### config.mk
export PLATFORM = ihp-sg13g2
export DESIGN_NAME = imem_loader
export DESIGN_NICKNAME = d
export VERILOG_FILES = /design/src/rtl/imem_loader_pkg.sv /design/src/rtl/imem_loader_byte_word_packer.sv /design/src/rtl/imem_loader.sv
export SDC_FILE = /design/constraint.sdc
export NUM_CORES = 1
export LEC_CHECK = 0
export BUFFER_PORTS_ARGS = -buffer_cell sg13g2_buf_1
export CAP_MARGIN = 0
export CORE_UTILIZATION = 42
export CTS_BUF_LIST = sg13g2_buf_2 sg13g2_buf_4 sg13g2_buf_8
export DETAILED_ROUTE_END_ITERATION = 12
export PLACE_DENSITY = 0.72
export SYNTH_ARGS = -nofsm -noshare
export SYNTH_HDL_FRONTEND = slang
export SYNTH_HIERARCHICAL = 1
export SYNTH_SLANG_ARGS = --single-unit
### constraint.sdc
create_clock -name clk -period 2.1 [get_ports clk]
set_input_delay 0.525 -clock clk [delete_from_list [all_inputs] [get_ports clk]]
set_output_delay 0.525 -clock clk [all_outputs]
set_load 0.1 [all_outputs]
### src/rtl/imem_loader_pkg.sv
// Shared definitions for the instruction-memory loader: FSM state encoding,
// stream framing constants and the program-length legality check.
package imem_loader_pkg;

    // FSM state encoding, kept as plain 3-bit constants so checkers can bind
    // to state_q without depending on an enum type.
    typedef logic [2:0] state_t;

    localparam state_t ST_IDLE   = 3'd0;
    localparam state_t ST_LEN_LO = 3'd1;
    localparam state_t ST_LEN_HI = 3'd2;
    localparam state_t ST_DATA   = 3'd3;
    localparam state_t ST_DONE   = 3'd4;
    localparam state_t ST_ERR    = 3'd5;

    // Stream framing: each instruction word arrives as 4 bytes, LSB first,
    // after a 16-bit little-endian word-count header.
    localparam int BYTES_PER_WORD = 4;
    localparam int LEN_W          = 16;

    // A program length is legal when it is non-empty and fits in memory.
    function automatic logic len_is_legal(input logic [LEN_W-1:0] n,
                                          input int unsigned      depth);
        logic [31:0] n_ext;
        n_ext = {{(32-LEN_W){1'b0}}, n};
        return (n != '0) && (n_ext <= depth);
    endfunction

endpackage

### src/rtl/imem_loader_byte_word_packer.sv
// Byte-to-word packer: places accepted bytes into little-endian byte lanes
// and flags the cycle in which the fourth byte of a word is accepted.
module byte_word_packer
    import imem_loader_pkg::*;
(
    input  logic        clk,
    input  logic        rst_n,
    input  logic        clr,
    input  logic        byte_fire,
    input  logic [7:0]  byte_in,
    output logic        word_valid,
    output logic [31:0] word
);

    localparam logic [1:0] LAST_IDX = 2'(BYTES_PER_WORD - 1);

    logic [1:0]  idx_q,   idx_d;
    logic [31:0] lanes_q, lanes_d;

    // Lane insertion and index advance; word/word_valid show the completed
    // word (including the incoming byte) combinationally so the owner of the
    // write port can register it on the same edge the byte is consumed.
    always_comb begin
        idx_d      = idx_q;
        lanes_d    = lanes_q;
        word_valid = 1'b0;
        if (clr) begin
            idx_d   = '0;
            lanes_d = '0;
        end else if (byte_fire) begin
            lanes_d[8*idx_q +: 8] = byte_in;
            idx_d                 = idx_q + 2'd1;
            word_valid            = (idx_q == LAST_IDX);
        end
        word = lanes_d;
    end

    // Byte index and lane register; the index wraps naturally after lane 3.
    always_ff @(posedge clk) begin
        if (!rst_n) begin
            idx_q   <= '0;
            lanes_q <= '0;
        end else begin
            idx_q   <= idx_d;
            lanes_q <= lanes_d;
        end
    end

endmodule

### src/rtl/imem_loader.sv
// Instruction-memory loader: consumes a length-prefixed byte stream, writes
// little-endian 32-bit words to consecutive imem addresses from 0, and keeps
// the core held in reset until a complete image has been written.
//
// Stream handshake: a byte is transferred on a rising clk edge when both
// in_valid and in_ready are high in the cycle before that edge. in_ready is
// a pure function of the FSM state and never depends on in_valid; in_valid
// may drop at any time without loss of assembly state.
module imem_loader
    import imem_loader_pkg::*;
#(
    parameter int IMEM_DEPTH = 64,
    parameter int ADDR_W     = 6
) (
    input  logic              clk,
    input  logic              rst_n,
    input  logic              start,
    input  logic [7:0]        in_data,
    input  logic              in_valid,
    output logic              in_ready,
    output logic              imem_we,
    output logic [ADDR_W-1:0] imem_addr,
    output logic [31:0]       imem_wdata,
    output logic              core_hold,
    output logic              busy,
    output logic              done,
    output logic              err,
    output logic [ADDR_W:0]   words_loaded
);

    localparam logic [ADDR_W:0] WL_ONE = (ADDR_W+1)'(1);

    state_t            state_q,        state_d;
    logic [7:0]        len_lo_q,       len_lo_d;
    logic [ADDR_W:0]   len_q,          len_d;
    logic [ADDR_W:0]   words_loaded_q, words_loaded_d;
    logic              imem_we_q,      imem_we_d;
    logic [ADDR_W-1:0] imem_addr_q,    imem_addr_d;
    logic [31:0]       imem_wdata_q,   imem_wdata_d;

    logic              byte_fire;
    logic              data_fire;
    logic              start_ok;
    logic              last_word;
    logic [LEN_W-1:0]  len_n;
    logic              word_valid;
    logic [31:0]       packed_word;

    // Handshake and decode helpers shared by the FSM and datapath.
    always_comb begin
        byte_fire = in_valid && in_ready;
        data_fire = byte_fire && (state_q == ST_DATA);
        start_ok  = start && ((state_q == ST_IDLE) || (state_q == ST_DONE) ||
                              (state_q == ST_ERR));
        len_n     = {in_data, len_lo_q};
        // words_loaded doubles as the index of the word being written.
        last_word = ((words_loaded_q + WL_ONE) == len_q);
    end

    byte_word_packer u_packer (
        .clk        (clk),
        .rst_n      (rst_n),
        .clr        (start_ok),
        .byte_fire  (data_fire),
        .byte_in    (in_data),
        .word_valid (word_valid),
        .word       (packed_word)
    );

    // State and write-port registers; reset aborts any load in flight.
    always_ff @(posedge clk) begin
        if (!rst_n) begin
            state_q        <= ST_IDLE;
            len_lo_q       <= '0;
            len_q          <= '0;
            words_loaded_q <= '0;
            imem_we_q      <= 1'b0;
            imem_addr_q    <= '0;
            imem_wdata_q   <= '0;
        end else begin
            state_q        <= state_d;
            len_lo_q       <= len_lo_d;
            len_q          <= len_d;
            words_loaded_q <= words_loaded_d;
            imem_we_q      <= imem_we_d;
            imem_addr_q    <= imem_addr_d;
            imem_wdata_q   <= imem_wdata_d;
        end
    end

    // Next-state logic: header parse, length check, word counting to DONE.
    always_comb begin
        state_d = state_q;
        case (state_q)
            ST_IDLE, ST_DONE, ST_ERR: begin
                if (start) state_d = ST_LEN_LO;
            end
            ST_LEN_LO: begin
                if (byte_fire) state_d = ST_LEN_HI;
            end
            ST_LEN_HI: begin
                if (byte_fire) begin
                    if (len_is_legal(len_n, IMEM_DEPTH)) state_d = ST_DATA;
                    else                                 state_d = ST_ERR;
                end
            end
            ST_DATA: begin
                // DONE is entered on the same edge that launches the last write.
                if (word_valid && last_word) state_d = ST_DONE;
            end
            default: state_d = ST_IDLE;
        endcase
    end

    // Datapath: header latch, word counter and write-port register updates.
    always_comb begin
        len_lo_d       = len_lo_q;
        len_d          = len_q;
        words_loaded_d = words_loaded_q;
        imem_we_d      = 1'b0;
        imem_addr_d    = imem_addr_q;
        imem_wdata_d   = imem_wdata_q;

        if (start_ok) begin
            words_loaded_d = '0;
        end
        if ((state_q == ST_LEN_LO) && byte_fire) begin
            len_lo_d = in_data;
        end
        // Only lengths up to IMEM_DEPTH are ever used, so the narrow copy
        // is exact whenever the FSM proceeds to DATA.
        if ((state_q == ST_LEN_HI) && byte_fire) begin
            len_d = len_n[ADDR_W:0];
        end
        if (word_valid) begin
            imem_we_d      = 1'b1;
            imem_addr_d    = words_loaded_q[ADDR_W-1:0];
            imem_wdata_d   = packed_word;
            words_loaded_d = words_loaded_q + WL_ONE;
        end
    end

    // Status outputs decoded from the current state.
    always_comb begin
        in_ready  = 1'b0;
        busy      = 1'b0;
        done      = 1'b0;
        err       = 1'b0;
        core_hold = 1'b1;
        case (state_q)
            ST_LEN_LO, ST_LEN_HI, ST_DATA: begin
                in_ready = 1'b1;
                busy     = 1'b1;
            end
            ST_DONE: begin
                done      = 1'b1;
                core_hold = 1'b0;
            end
            ST_ERR: begin
                err = 1'b1;
            end
            default: ;
        endcase
    end

    assign imem_we      = imem_we_q;
    assign imem_addr    = imem_addr_q;
    assign imem_wdata   = imem_wdata_q;
    assign words_loaded = words_loaded_q;

endmodule

==> reports/metrics.csv, run 1 <==
metric,value,unit
crit_path_cell_trace,buf_1 > inv_1 > nor3_1 > nand3_1 > nor2_1 > buf_1 > buf_1 > buf_1 > nand2b_1 > a21oi_1,
drt-vias-per-instance,5.289,
worstHoldPathType,flop to flop,
cts.hold.buffers_added,0,
place_inst,716,
mean_area_per_synthesized_cell,17.19,sq um
crit_path_max_fanout,8,
netSwitchingPower,0.6193,mW
crit-reg2reg-launch,state_q[2],
tritoncts_num_sinks,98,
failed_checks,fanout limit,
layout.filler_cells,1227,
final_min_period_over_clock_period,87.03,%
clk_latency,240,ps
max_freq,0.5472,GHz
cts_repair_resize_count,0,
crit_type,primary input to flop,
fin_worst_skew,4.786,ps
placementRows,38,
place.gp.congestion,0.4841,
seq_power_share,66.6,%
cts.clk_slew.worst_paths,30,ps
critical_path.max_stage_delay,210,ps
drc,0,
largest_net_degree_at_the_start_of_global_routing,17,
power.switching_fraction,16.20,%
crit-reg2reg-capture,imem_wdata[22],
cp-start-kind,primary input,
grt_antenna_before_repair,0,
drt_wl_total,16.21,mm
postSynthRegisterBits,98,
clock_tree_buf_depth,2,
worst-r2r-cell-count,10,
rsz_0062_raised_after_global_routing,false,
detailedPlacementHpwl,12.64,mm
worstPathArrival,1940,ps
clock_root_buffer,buf_8,
hold_path_startpoint,imem_wdata[6],
avgRoutedWirePerCell,21.70,microns
cellPowerDensity,349.3,mW/mm^2
total_overflow_reported_by_the_global_router,0,
syn-cell-area,0.009248,sq mm
cts-buffers-inserted,17,
cp_slowest_cell,buf_1,
synth_cell_type_count,34,
instances_no_fill,747,
power.clock.fraction,28.4,%
first_global_vias,4125,
syn2layout_area_growth,18.34,%
placeableCoreArea,0.02124,sq mm
p_total,3.823,mW
tritoncts,built,
die-width,183.4,microns
drt_iter0_drc,229,
post_route_ant_nets,0,
multiInputGateArea,0.004012,sq mm
port_buffers,62,
nets,747,
irDropWorstVdd,3.315,mV
cell_internal_pwr,3.203,mW
cp-startpoint,in_valid,
seq_area,0.004801,sq mm
yosysSeqAreaShare,51.91,%
power.share.combinational,5.1,%
diodes,0,
die_h,183.4,microns
htree_levels,4,
num_tap_cells,0,
grt_use_total,6.834,%
outcome,"finished, violations left",
crit_required,2210,ps
leakagePower,684.8,nW
number_of_max_fanout_violations_in_the_final_report,1,
dominantRegCellSynth,dfrbpq_1,
fin_setup_tns,0,ps
min_period,1828,ps
tightest_slew,481.7,ps
synth.yosys.warnings,4,
detailed_routing_iterations_pass_1,4,
post_synth_inst_count,538,
final-max-slew-violation-count,0,
worstSetupEndpoint,imem_wdata[22],
initial_utilization,43.55,%
slew_headroom,80.79,%
top_level_ports,63,
dieArea,0.03363,sq mm
final-hold-violation-count,0,
cp_common_cell,buf_1,
max_cap_viol_count,0,
vias,3951,
setup_viol_count_final,0,
final_layout_size_suffix_gt1_share,4.016,%
timing.critical_path.to_type,flop,
postCtsSetupRepairBufs,0,
reg2reg_slack,340,ps
grt_first_pass_wirelength,26.39,mm
registers in the layout, indices dropped and copies added, names as in the netlist:
signal and flops:
imem_addr 6, state_q 3, imem_wdata 32, words_loaded 7
imem_we 1, u_packer/lanes_q 32, len_lo_q 8, len_q 7
u_packer/idx_q 2
routing by layer:
layer	wire length [microns]	vias to the layer above	track usage (%)
Metal1	-	2150	-
Metal2	8592	1709	16.70
Metal3	7153	88	11.01
Metal4	461	4	0.2538
Metal5	5	-	0
final cells by class:
cell class / count / share of cell area (%)
inverters: 8 / 0.4476
multi-input cells: 391 / 36.65
clock inverters: 14 / 0.6963
flip-flops and latches: 98 / 43.87
repair buffers: 121 / 8.173
tie cells: 98 / 6.499
clock buffers: 17 / 3.664
power groups by stage:
stage	Clock (mW)	Combinational (mW)	Sequential, mW
floorplan	0	0.140	2.57
global placement	0	0.184	2.57
detailed placement	0	0.190	2.57
CTS	1.11	0.191	2.55
global route	1.19	0.216	2.54
finish	1.08	0.193	2.55
per-stage QoR:
stage               setup slack, ps  instance area, sq um  util (%)  hold slack, ps
finish                        272.4                 10940     51.54           302.2
global placement              195.7                 10470     49.29           282.2
detailed placement            30.02                 10470     49.29           295.3
floorplan                     121.2                  9945         -           279.2
global route                  131.4                 10940     51.54           320.4
CTS                           275.7                 10940     51.54           304.0
synth_stat cells, drive strengths merged (3+ instances only):
cell type,n,area share (%)
xor2,4,0.63
nand3b,5,0.69
a22oi,6,0.70
a21oi,58,5.7
nor4,4,0.59
nor2b,59,5.8
buf,39,4.0
xnor2,11,1.7
dfrbpq,98,52
and2,44,4.3
a221oi,4,0.63
nand3,4,0.39
nand2,52,4.1
nor2,25,2.0
inv,8,0.53
nand4,3,0.35
nand2b,54,5.3
mux2,43,8.6
nor3,7,0.84
cells in the final DEF (no fill, tap or decap), types with 3 or more instances in the layout:
cell,instances
mux2_1,37
nand3_1,4
nor2_1,25
buf_8,18
nor3_1,5
xor2_1,4
nor4_1,3
dfrbpq_1,98
nor2b_1,58
and2_1,44
nand3b_1,5
nand2_1,52
nand2b_1,54
a22oi_1,6
buf_1,120
a21oi_1,58
nand4_1,3
inv_1,21
a221oi_1,4
xnor2_1,11
mux2_2,6
tiehi,98
cells by family (layout without fill, tap and decap cells):
group,after synthesis,count (layout),share of synthesized area [%]
AOI/OAI and AO/OA,70,70,7.296
xor gates and xnor gates,15,15,2.354
buffers and inverters,47,160,4.552
DFF,98,98,51.91
muxes,43,43,8.554
other,2,98,0.1570
and+or+nand+nor,263,263,25.17
critical path: cells and delay by family:
kind | cells | cell delay [ps]
compound gates | 1 | 60
buf+inv | 5 | 730
simple gates | 4 | 630
how the worst min path moves through the flow:
stage                     cells after the start        endpoint  slack (ps)
after detailed placement                      2  imem_wdata[25]         300
after global placement                        2    imem_addr[3]         280
final                                         2   imem_wdata[6]         300
after global routing                          2    imem_addr[1]         320
after floorplan                               2        len_q[5]         280
after CTS                                     2        len_q[4]         300
Note: power is estimated with default switching activity, not from simulation.
==> run 2: changes to the inputs <==
- REMOVE_ABC_BUFFERS: unset -> 1
==> reports/metrics.csv, run 2 (synthesis results as in run 1) <==
metric,value,unit,change
drt-vias-per-instance,5.303,,+0.26%
final_layout_size_suffix_gt1_share,4.272,%,+0.26 points
detailed_routing_iterations_pass_1,4,,unchanged
tightest_slew,438.1,ps,-43.58 ps
p_total,3.823,mW,about the same
fin_setup_tns,0,ps,unchanged
final-max-slew-violation-count,0,,unchanged
failed_checks,fanout limit,,
diodes,0,,unchanged
crit_path_cell_trace,buf_1 > nand2b_1 > nor3_1 > nand3_1 > nor2_1 > buf_1 > buf_1 > buf_1 > nand2b_1 > a21oi_1,,
detailedPlacementHpwl,12.72,mm,+0.59%
max_freq,0.5642,GHz,+3.1%
clock_tree_buf_depth,2,,unchanged
place.gp.congestion,0.4815,,-0.54%
post_route_ant_nets,0,,unchanged
clk_latency,230,ps,about the same
tritoncts,built,,
crit-reg2reg-capture,imem_wdata[23],,
cp_slowest_cell,buf_1,,
crit_type,flop to flop,,
min_period,1772,ps,-55.17 ps
cts_repair_resize_count,0,,unchanged
htree_levels,4,,unchanged
crit-reg2reg-launch,state_q[2],,
drt_iter0_drc,167,,-27%
critical_path.max_stage_delay,230,ps,+20 ps
cp_common_cell,buf_1,,
irDropWorstVdd,4.285,mV,+29%
grt_antenna_before_repair,0,,unchanged
placeableCoreArea,0.02124,sq mm,unchanged
vias,3972,,+0.53%
rsz_0062_raised_after_global_routing,false,,
tritoncts_num_sinks,98,,unchanged
instances_no_fill,749,,+0.27%
grt_first_pass_wirelength,26.34,mm,-0.19%
hold_path_startpoint,imem_wdata[30],,
final-hold-violation-count,0,,unchanged
reg2reg_slack,330,ps,about the same
clock_root_buffer,buf_8,,
worstHoldPathType,flop to flop,,
crit_path_max_fanout,8,,unchanged
avgRoutedWirePerCell,21.95,microns,+1.1%
first_global_vias,4157,,+0.78%
max_cap_viol_count,0,,unchanged
grt_use_total,6.817,%,-0.018 points
die-width,183.4,microns,unchanged
die_h,183.4,microns,unchanged
total_overflow_reported_by_the_global_router,0,,unchanged
layout.filler_cells,1245,,+1.5%
cts-buffers-inserted,17,,unchanged
nets,749,,+0.27%
crit_required,2210,ps,about the same
number_of_max_fanout_violations_in_the_final_report,1,,unchanged
setup_viol_count_final,0,,unchanged
cp-start-kind,flop,,
final_common_cell,buf_1,,
whs_endpoint,imem_wdata[30],,
leakagePower,678.5,nW,-0.92%
port_buffers,62,,unchanged
placementRows,38,,unchanged
cts.hold.buffers_added,0,,unchanged
postCtsSetupRepairBufs,0,,unchanged
fin_worst_skew,2.746,ps,-2.040 ps
place_inst,718,,+0.28%
worst-r2r-cell-count,10,,unchanged
largest_net_degree_at_the_start_of_global_routing,17,,unchanged
outcome,"finished, violations left",,
cts.clk_slew.worst_paths,30,ps,about the same
drc,0,,unchanged
whs_path_depth,2,,unchanged
slew_headroom,82.53,%,+1.7 points
final_min_period_over_clock_period,84.40,%,-2.6 points
top_level_ports,63,,unchanged
layout.cells.most_common_list,"120 x buf_1, 98 x dfrbpq_1, 98 x tiehi",,
timing.critical_path.to_type,flop,,
drt_wl_total,16.44,mm,+1.4%
initial_utilization,43.55,%,unchanged
cellPowerDensity,348.7,mW/mm^2,-0.17%
num_tap_cells,0,,unchanged
syn2layout_area_growth,18.54,%,
dieArea,0.03363,sq mm,unchanged
worstPathArrival,1890,ps,-50 ps
-- run 2: worst max path at each step --
stage,start,endpoint,slack [ps],cells past startpoint
after floorplan,in_valid,state_q[1],-1870,9
after global placement,in_valid,imem_wdata[31],180,10
after detailed placement,in_valid,imem_wdata[31],100,10
after CTS,state_q[2],imem_wdata[31],310,10
after global routing,state_q[2],imem_wdata[26],80,10
final,state_q[2],imem_wdata[23],330,10
-- run 2: cell type report --
class	count	area (sq um)	area share [%]
timing repair buffer	123	912.6	8.325
multi-input combinational	391	4012	36.59
clock buffer	17	401.0	3.658
sequential	98	4801	43.79
inverter	8	48.99	0.4469
clock inverter	14	76.20	0.6951
tie	98	711.2	6.488
-- run 2: layer usage --
metal   share of wire [%]  routed length [microns]  global-route usage, %
Metal3                 42                     6918                  10.39
Metal4                2.2                      369                 0.1336
Metal2                 56                     9150                  17.54
Metal5                  0                        0                      0
-- run 2: worst max-delay path: cells and delay by family (launching register included) --
| family | cells | cell delay [ps] |
|---|---|---|
| buffers and inverters | 4 | 730 |
| and+or+nand+nor | 5 | 660 |
| DFF | 1 | 200 |
| AOI/OAI and AO/OA | 1 | 60 |
-- run 2: stage by stage --
step | util [%] | hold WS [ps] | setup WS [ps] | instance area (sq um)
6_report | 51.62 | 303.7 | 327.6 | 10960
3_5_place_dp | 49.38 | 296.5 | 101.8 | 10490
4_1_cts | 51.62 | 306.6 | 310.5 | 10960
5_1_grt | 51.62 | 315.8 | 76.40 | 10960
3_3_place_gp | 49.38 | 290.1 | 180.6 | 10490
2_1_floorplan | - | 279.3 | -1867 | 9573
-- run 2: power breakdown --
group	total (mW)	switching, mW	internal (mW)
logic	0.192	0.140	0.0518
registers	2.55	0.00639	2.54
clock network	1.08	0.474	0.610
total	3.82	0.620	3.20
==> run 3: changes to the inputs <==
- PLACE_DENSITY: 0.72 -> 0.7
- clock period: 2.1 -> 1.8 ns (I/O delays scaled with it)
==> reports/metrics.csv, run 3 (synthesis results as in run 1) <==
metric,value,unit,change
final_min_period_over_clock_period,87.03,%,+2.6 points
drc,0,,unchanged
whs_path_depth,2,,unchanged
nets,753,,+0.53%
fin_worst_skew,3.969,ps,+1.223 ps
cp_common_cell,buf_1,,
detailedPlacementHpwl,12.45,mm,-2.1%
tritoncts,built,,
groute.layer.metal3.usage,10.61,%,+0.22 points
final_layout_size_suffix_gt1_share,4.914,%,+0.64 points
cell_internal_pwr,3.737,mW,+17%
crit_path_max_fanout,8,,unchanged
cts-buffers-inserted,17,,unchanged
tightest_slew,433.5,ps,-4.631 ps
grt_antenna_before_repair,0,,unchanged
cp-start-kind,flop,,
critical_path.max_stage_delay,220,ps,about the same
cp_slowest_cell,dfrbpq_1,,
globalRoute.busiestLayer,Metal2,,
num_tap_cells,0,,unchanged
slew_headroom,82.71,%,+0.18 points
clk_latency,230,ps,about the same
max_cap_viol_count,0,,unchanged
cellPowerDensity,406.1,mW/mm^2,+16%
top_level_ports,63,,unchanged
power.clock.fraction,28.5,%,about the same
grt_use_total,6.735,%,-0.082 points
crit_required,1910,ps,-300 ps
worst-r2r-cell-count,9,,-1
power.switching_fraction,16.35,%,+0.12 points
crit_path_cell_trace,nand2b_1 > nor3_2 > nand3_1 > nor2_1 > buf_1 > buf_1 > buf_1 > nand2b_1 > a21oi_1,,
port_buffers,62,,unchanged
seq_power_share,66.5,%,about the same
irDropWorstVdd,6.529,mV,+52%
hold_path_startpoint,imem_addr[3],,
largest_net_degree_at_the_start_of_global_routing,17,,unchanged
outcome,"finished, violations left",,
cts.hold.buffers_added,0,,unchanged
drt_iter0_drc,170,,+1.8%
p_total,4.468,mW,+17%
place.gp.congestion,0.4858,,+0.89%
placeableCoreArea,0.02124,sq mm,unchanged
diodes,0,,unchanged
setup_viol_count_final,0,,unchanged
grt_first_pass_wirelength,26.21,mm,-0.49%
layout.filler_cells,1245,,unchanged
postCtsSetupRepairBufs,0,,unchanged
postPlaceCellArea,0.01052,sq mm,+0.31%
avgRoutedWirePerCell,21.52,microns,-2.0%
tritoncts_num_sinks,98,,unchanged
power.share.combinational,5.0,%,about the same
use_metal4,0,%,-0.13 points
crit_type,flop to flop,,
final-hold-violation-count,0,,unchanged
globalRoutemetal2Util,17.02,%,-0.52 points
finalInstanceArea,0.01100,sq mm,+0.36%
crit-reg2reg-capture,imem_wdata[8],,
leakagePower,676.3,nW,-0.34%
htree_levels,4,,unchanged
post_route_ant_nets,0,,unchanged
die_h,183.4,microns,unchanged
die-width,183.4,microns,unchanged
netSwitchingPower,0.7304,mW,+18%
whs_endpoint,imem_addr[3],,
reg2reg_slack,230,ps,-90 ps
drt-vias-per-instance,5.218,,-1.6%
final-max-slew-violation-count,0,,unchanged
vias,3929,,-1.1%
worstPathArrival,1670,ps,-220 ps
layout.cells.most_common_list,"120 x buf_1, 98 x dfrbpq_1, 98 x tiehi",,
failed_checks,fanout limit,,
number_of_max_fanout_violations_in_the_final_report,1,,unchanged
rsz_0062_raised_after_global_routing,false,,
cts.clk_slew.worst_paths,30,ps,about the same
drt_wl_total,16.20,mm,-1.4%
syn2layout_area_growth,18.97,%,
first_global_vias,4212,,+1.3%
clock_tree_buf_depth,2,,unchanged
crit-reg2reg-launch,state_q[2],,
placementRows,38,,unchanged
final_common_cell,buf_1,,
clock_root_buffer,buf_8,,
worstHoldPathType,flop to flop,,
initial_utilization,43.55,%,unchanged
min_period,1567,ps,-205.8 ps
dieArea,0.03363,sq mm,unchanged
final_util,51.81,%,+0.19 points
timing.critical_path.to_type,flop,,
total_overflow_reported_by_the_global_router,0,,unchanged
max_freq,0.6383,GHz,+13%
detailed_routing_iterations_pass_1,4,,unchanged
-- run 3: cell types whose count changed in the layout (fill, tap and decap cells not counted) --
cell / delta
buf_8: -1
nor3_1: -1
nor3_2: +1
buf_4: +2
buf_2: +3
-- run 3: worst max path at each step --
stage | startpoint | to | cells past startpoint
after floorplan | in_valid | state_q[1] | 9
after global placement | in_valid | imem_wdata[16] | 10
after detailed placement | in_valid | imem_wdata[8] | 10
after CTS | state_q[2] | imem_wdata[8] | 9
after global routing | state_q[2] | imem_wdata[8] | 9
final | state_q[2] | imem_wdata[8] | 9
-- run 3: power groups by stage --
stage | clock, mW | combinational (mW) | sequential (mW)
after floorplan | 0 | 0.141 | 3.00
final | 1.27 | 0.225 | 2.97
after global routing | 1.39 | 0.254 | 2.97
after global placement | 0 | 0.216 | 3.00
after CTS | 1.31 | 0.223 | 2.97
after detailed placement | 0 | 0.221 | 3.00
-- run 3: worst max-delay path, delay by kind of cell (launching register included) --
family                 cells  cell delay [ps]
AOI/OAI and AO/OA          1               60
DFF                        1              220
and+or+nand+nor            5              630
buffers and inverters      3              520
-- run 3: routing by layer --
| layer | vias to the layer above | share of wire (%) | wire (microns) |
|---|---|---|---|
| Metal2 | 1727 | 55 | 8937 |
| Metal5 | - | 0.037 | 6 |
| Metal3 | 40 | 44 | 7111 |
| Metal1 | 2160 | - | - |
| Metal4 | 2 | 0.91 | 148 |
-- run 3: area by class of cell --
class | instances | area [sq um] | share of cell area (%)
clock buffers | 17 | 401.0 | 3.644
clock inverters | 14 | 76.20 | 0.6926
inverters | 8 | 48.99 | 0.4453
multi-input cells | 391 | 4019 | 36.53
flip-flops and latches | 98 | 4801 | 43.63
tie cells | 98 | 711.2 | 6.464
repair buffers | 127 | 945.3 | 8.592
-- run 3: per-stage QoR --
stage	hold slack (ps)	cells	worst slack, ps	TNS (ps)
after floorplan	279.3	595	-2092	-82330
after global placement	290.0	722	1.948	0
after detailed placement	294.4	722	-107.5	-1189
after CTS	305.9	753	128.2	0
after global routing	318.7	753	48.49	0
final	301.2	753	233.4	0
-- run 3: timing repair --
item	4_1_cts	5_1_grt
endpoints found under the setup margin	0	6
endpoints found under the hold margin	0	0
resized for setup	0	1
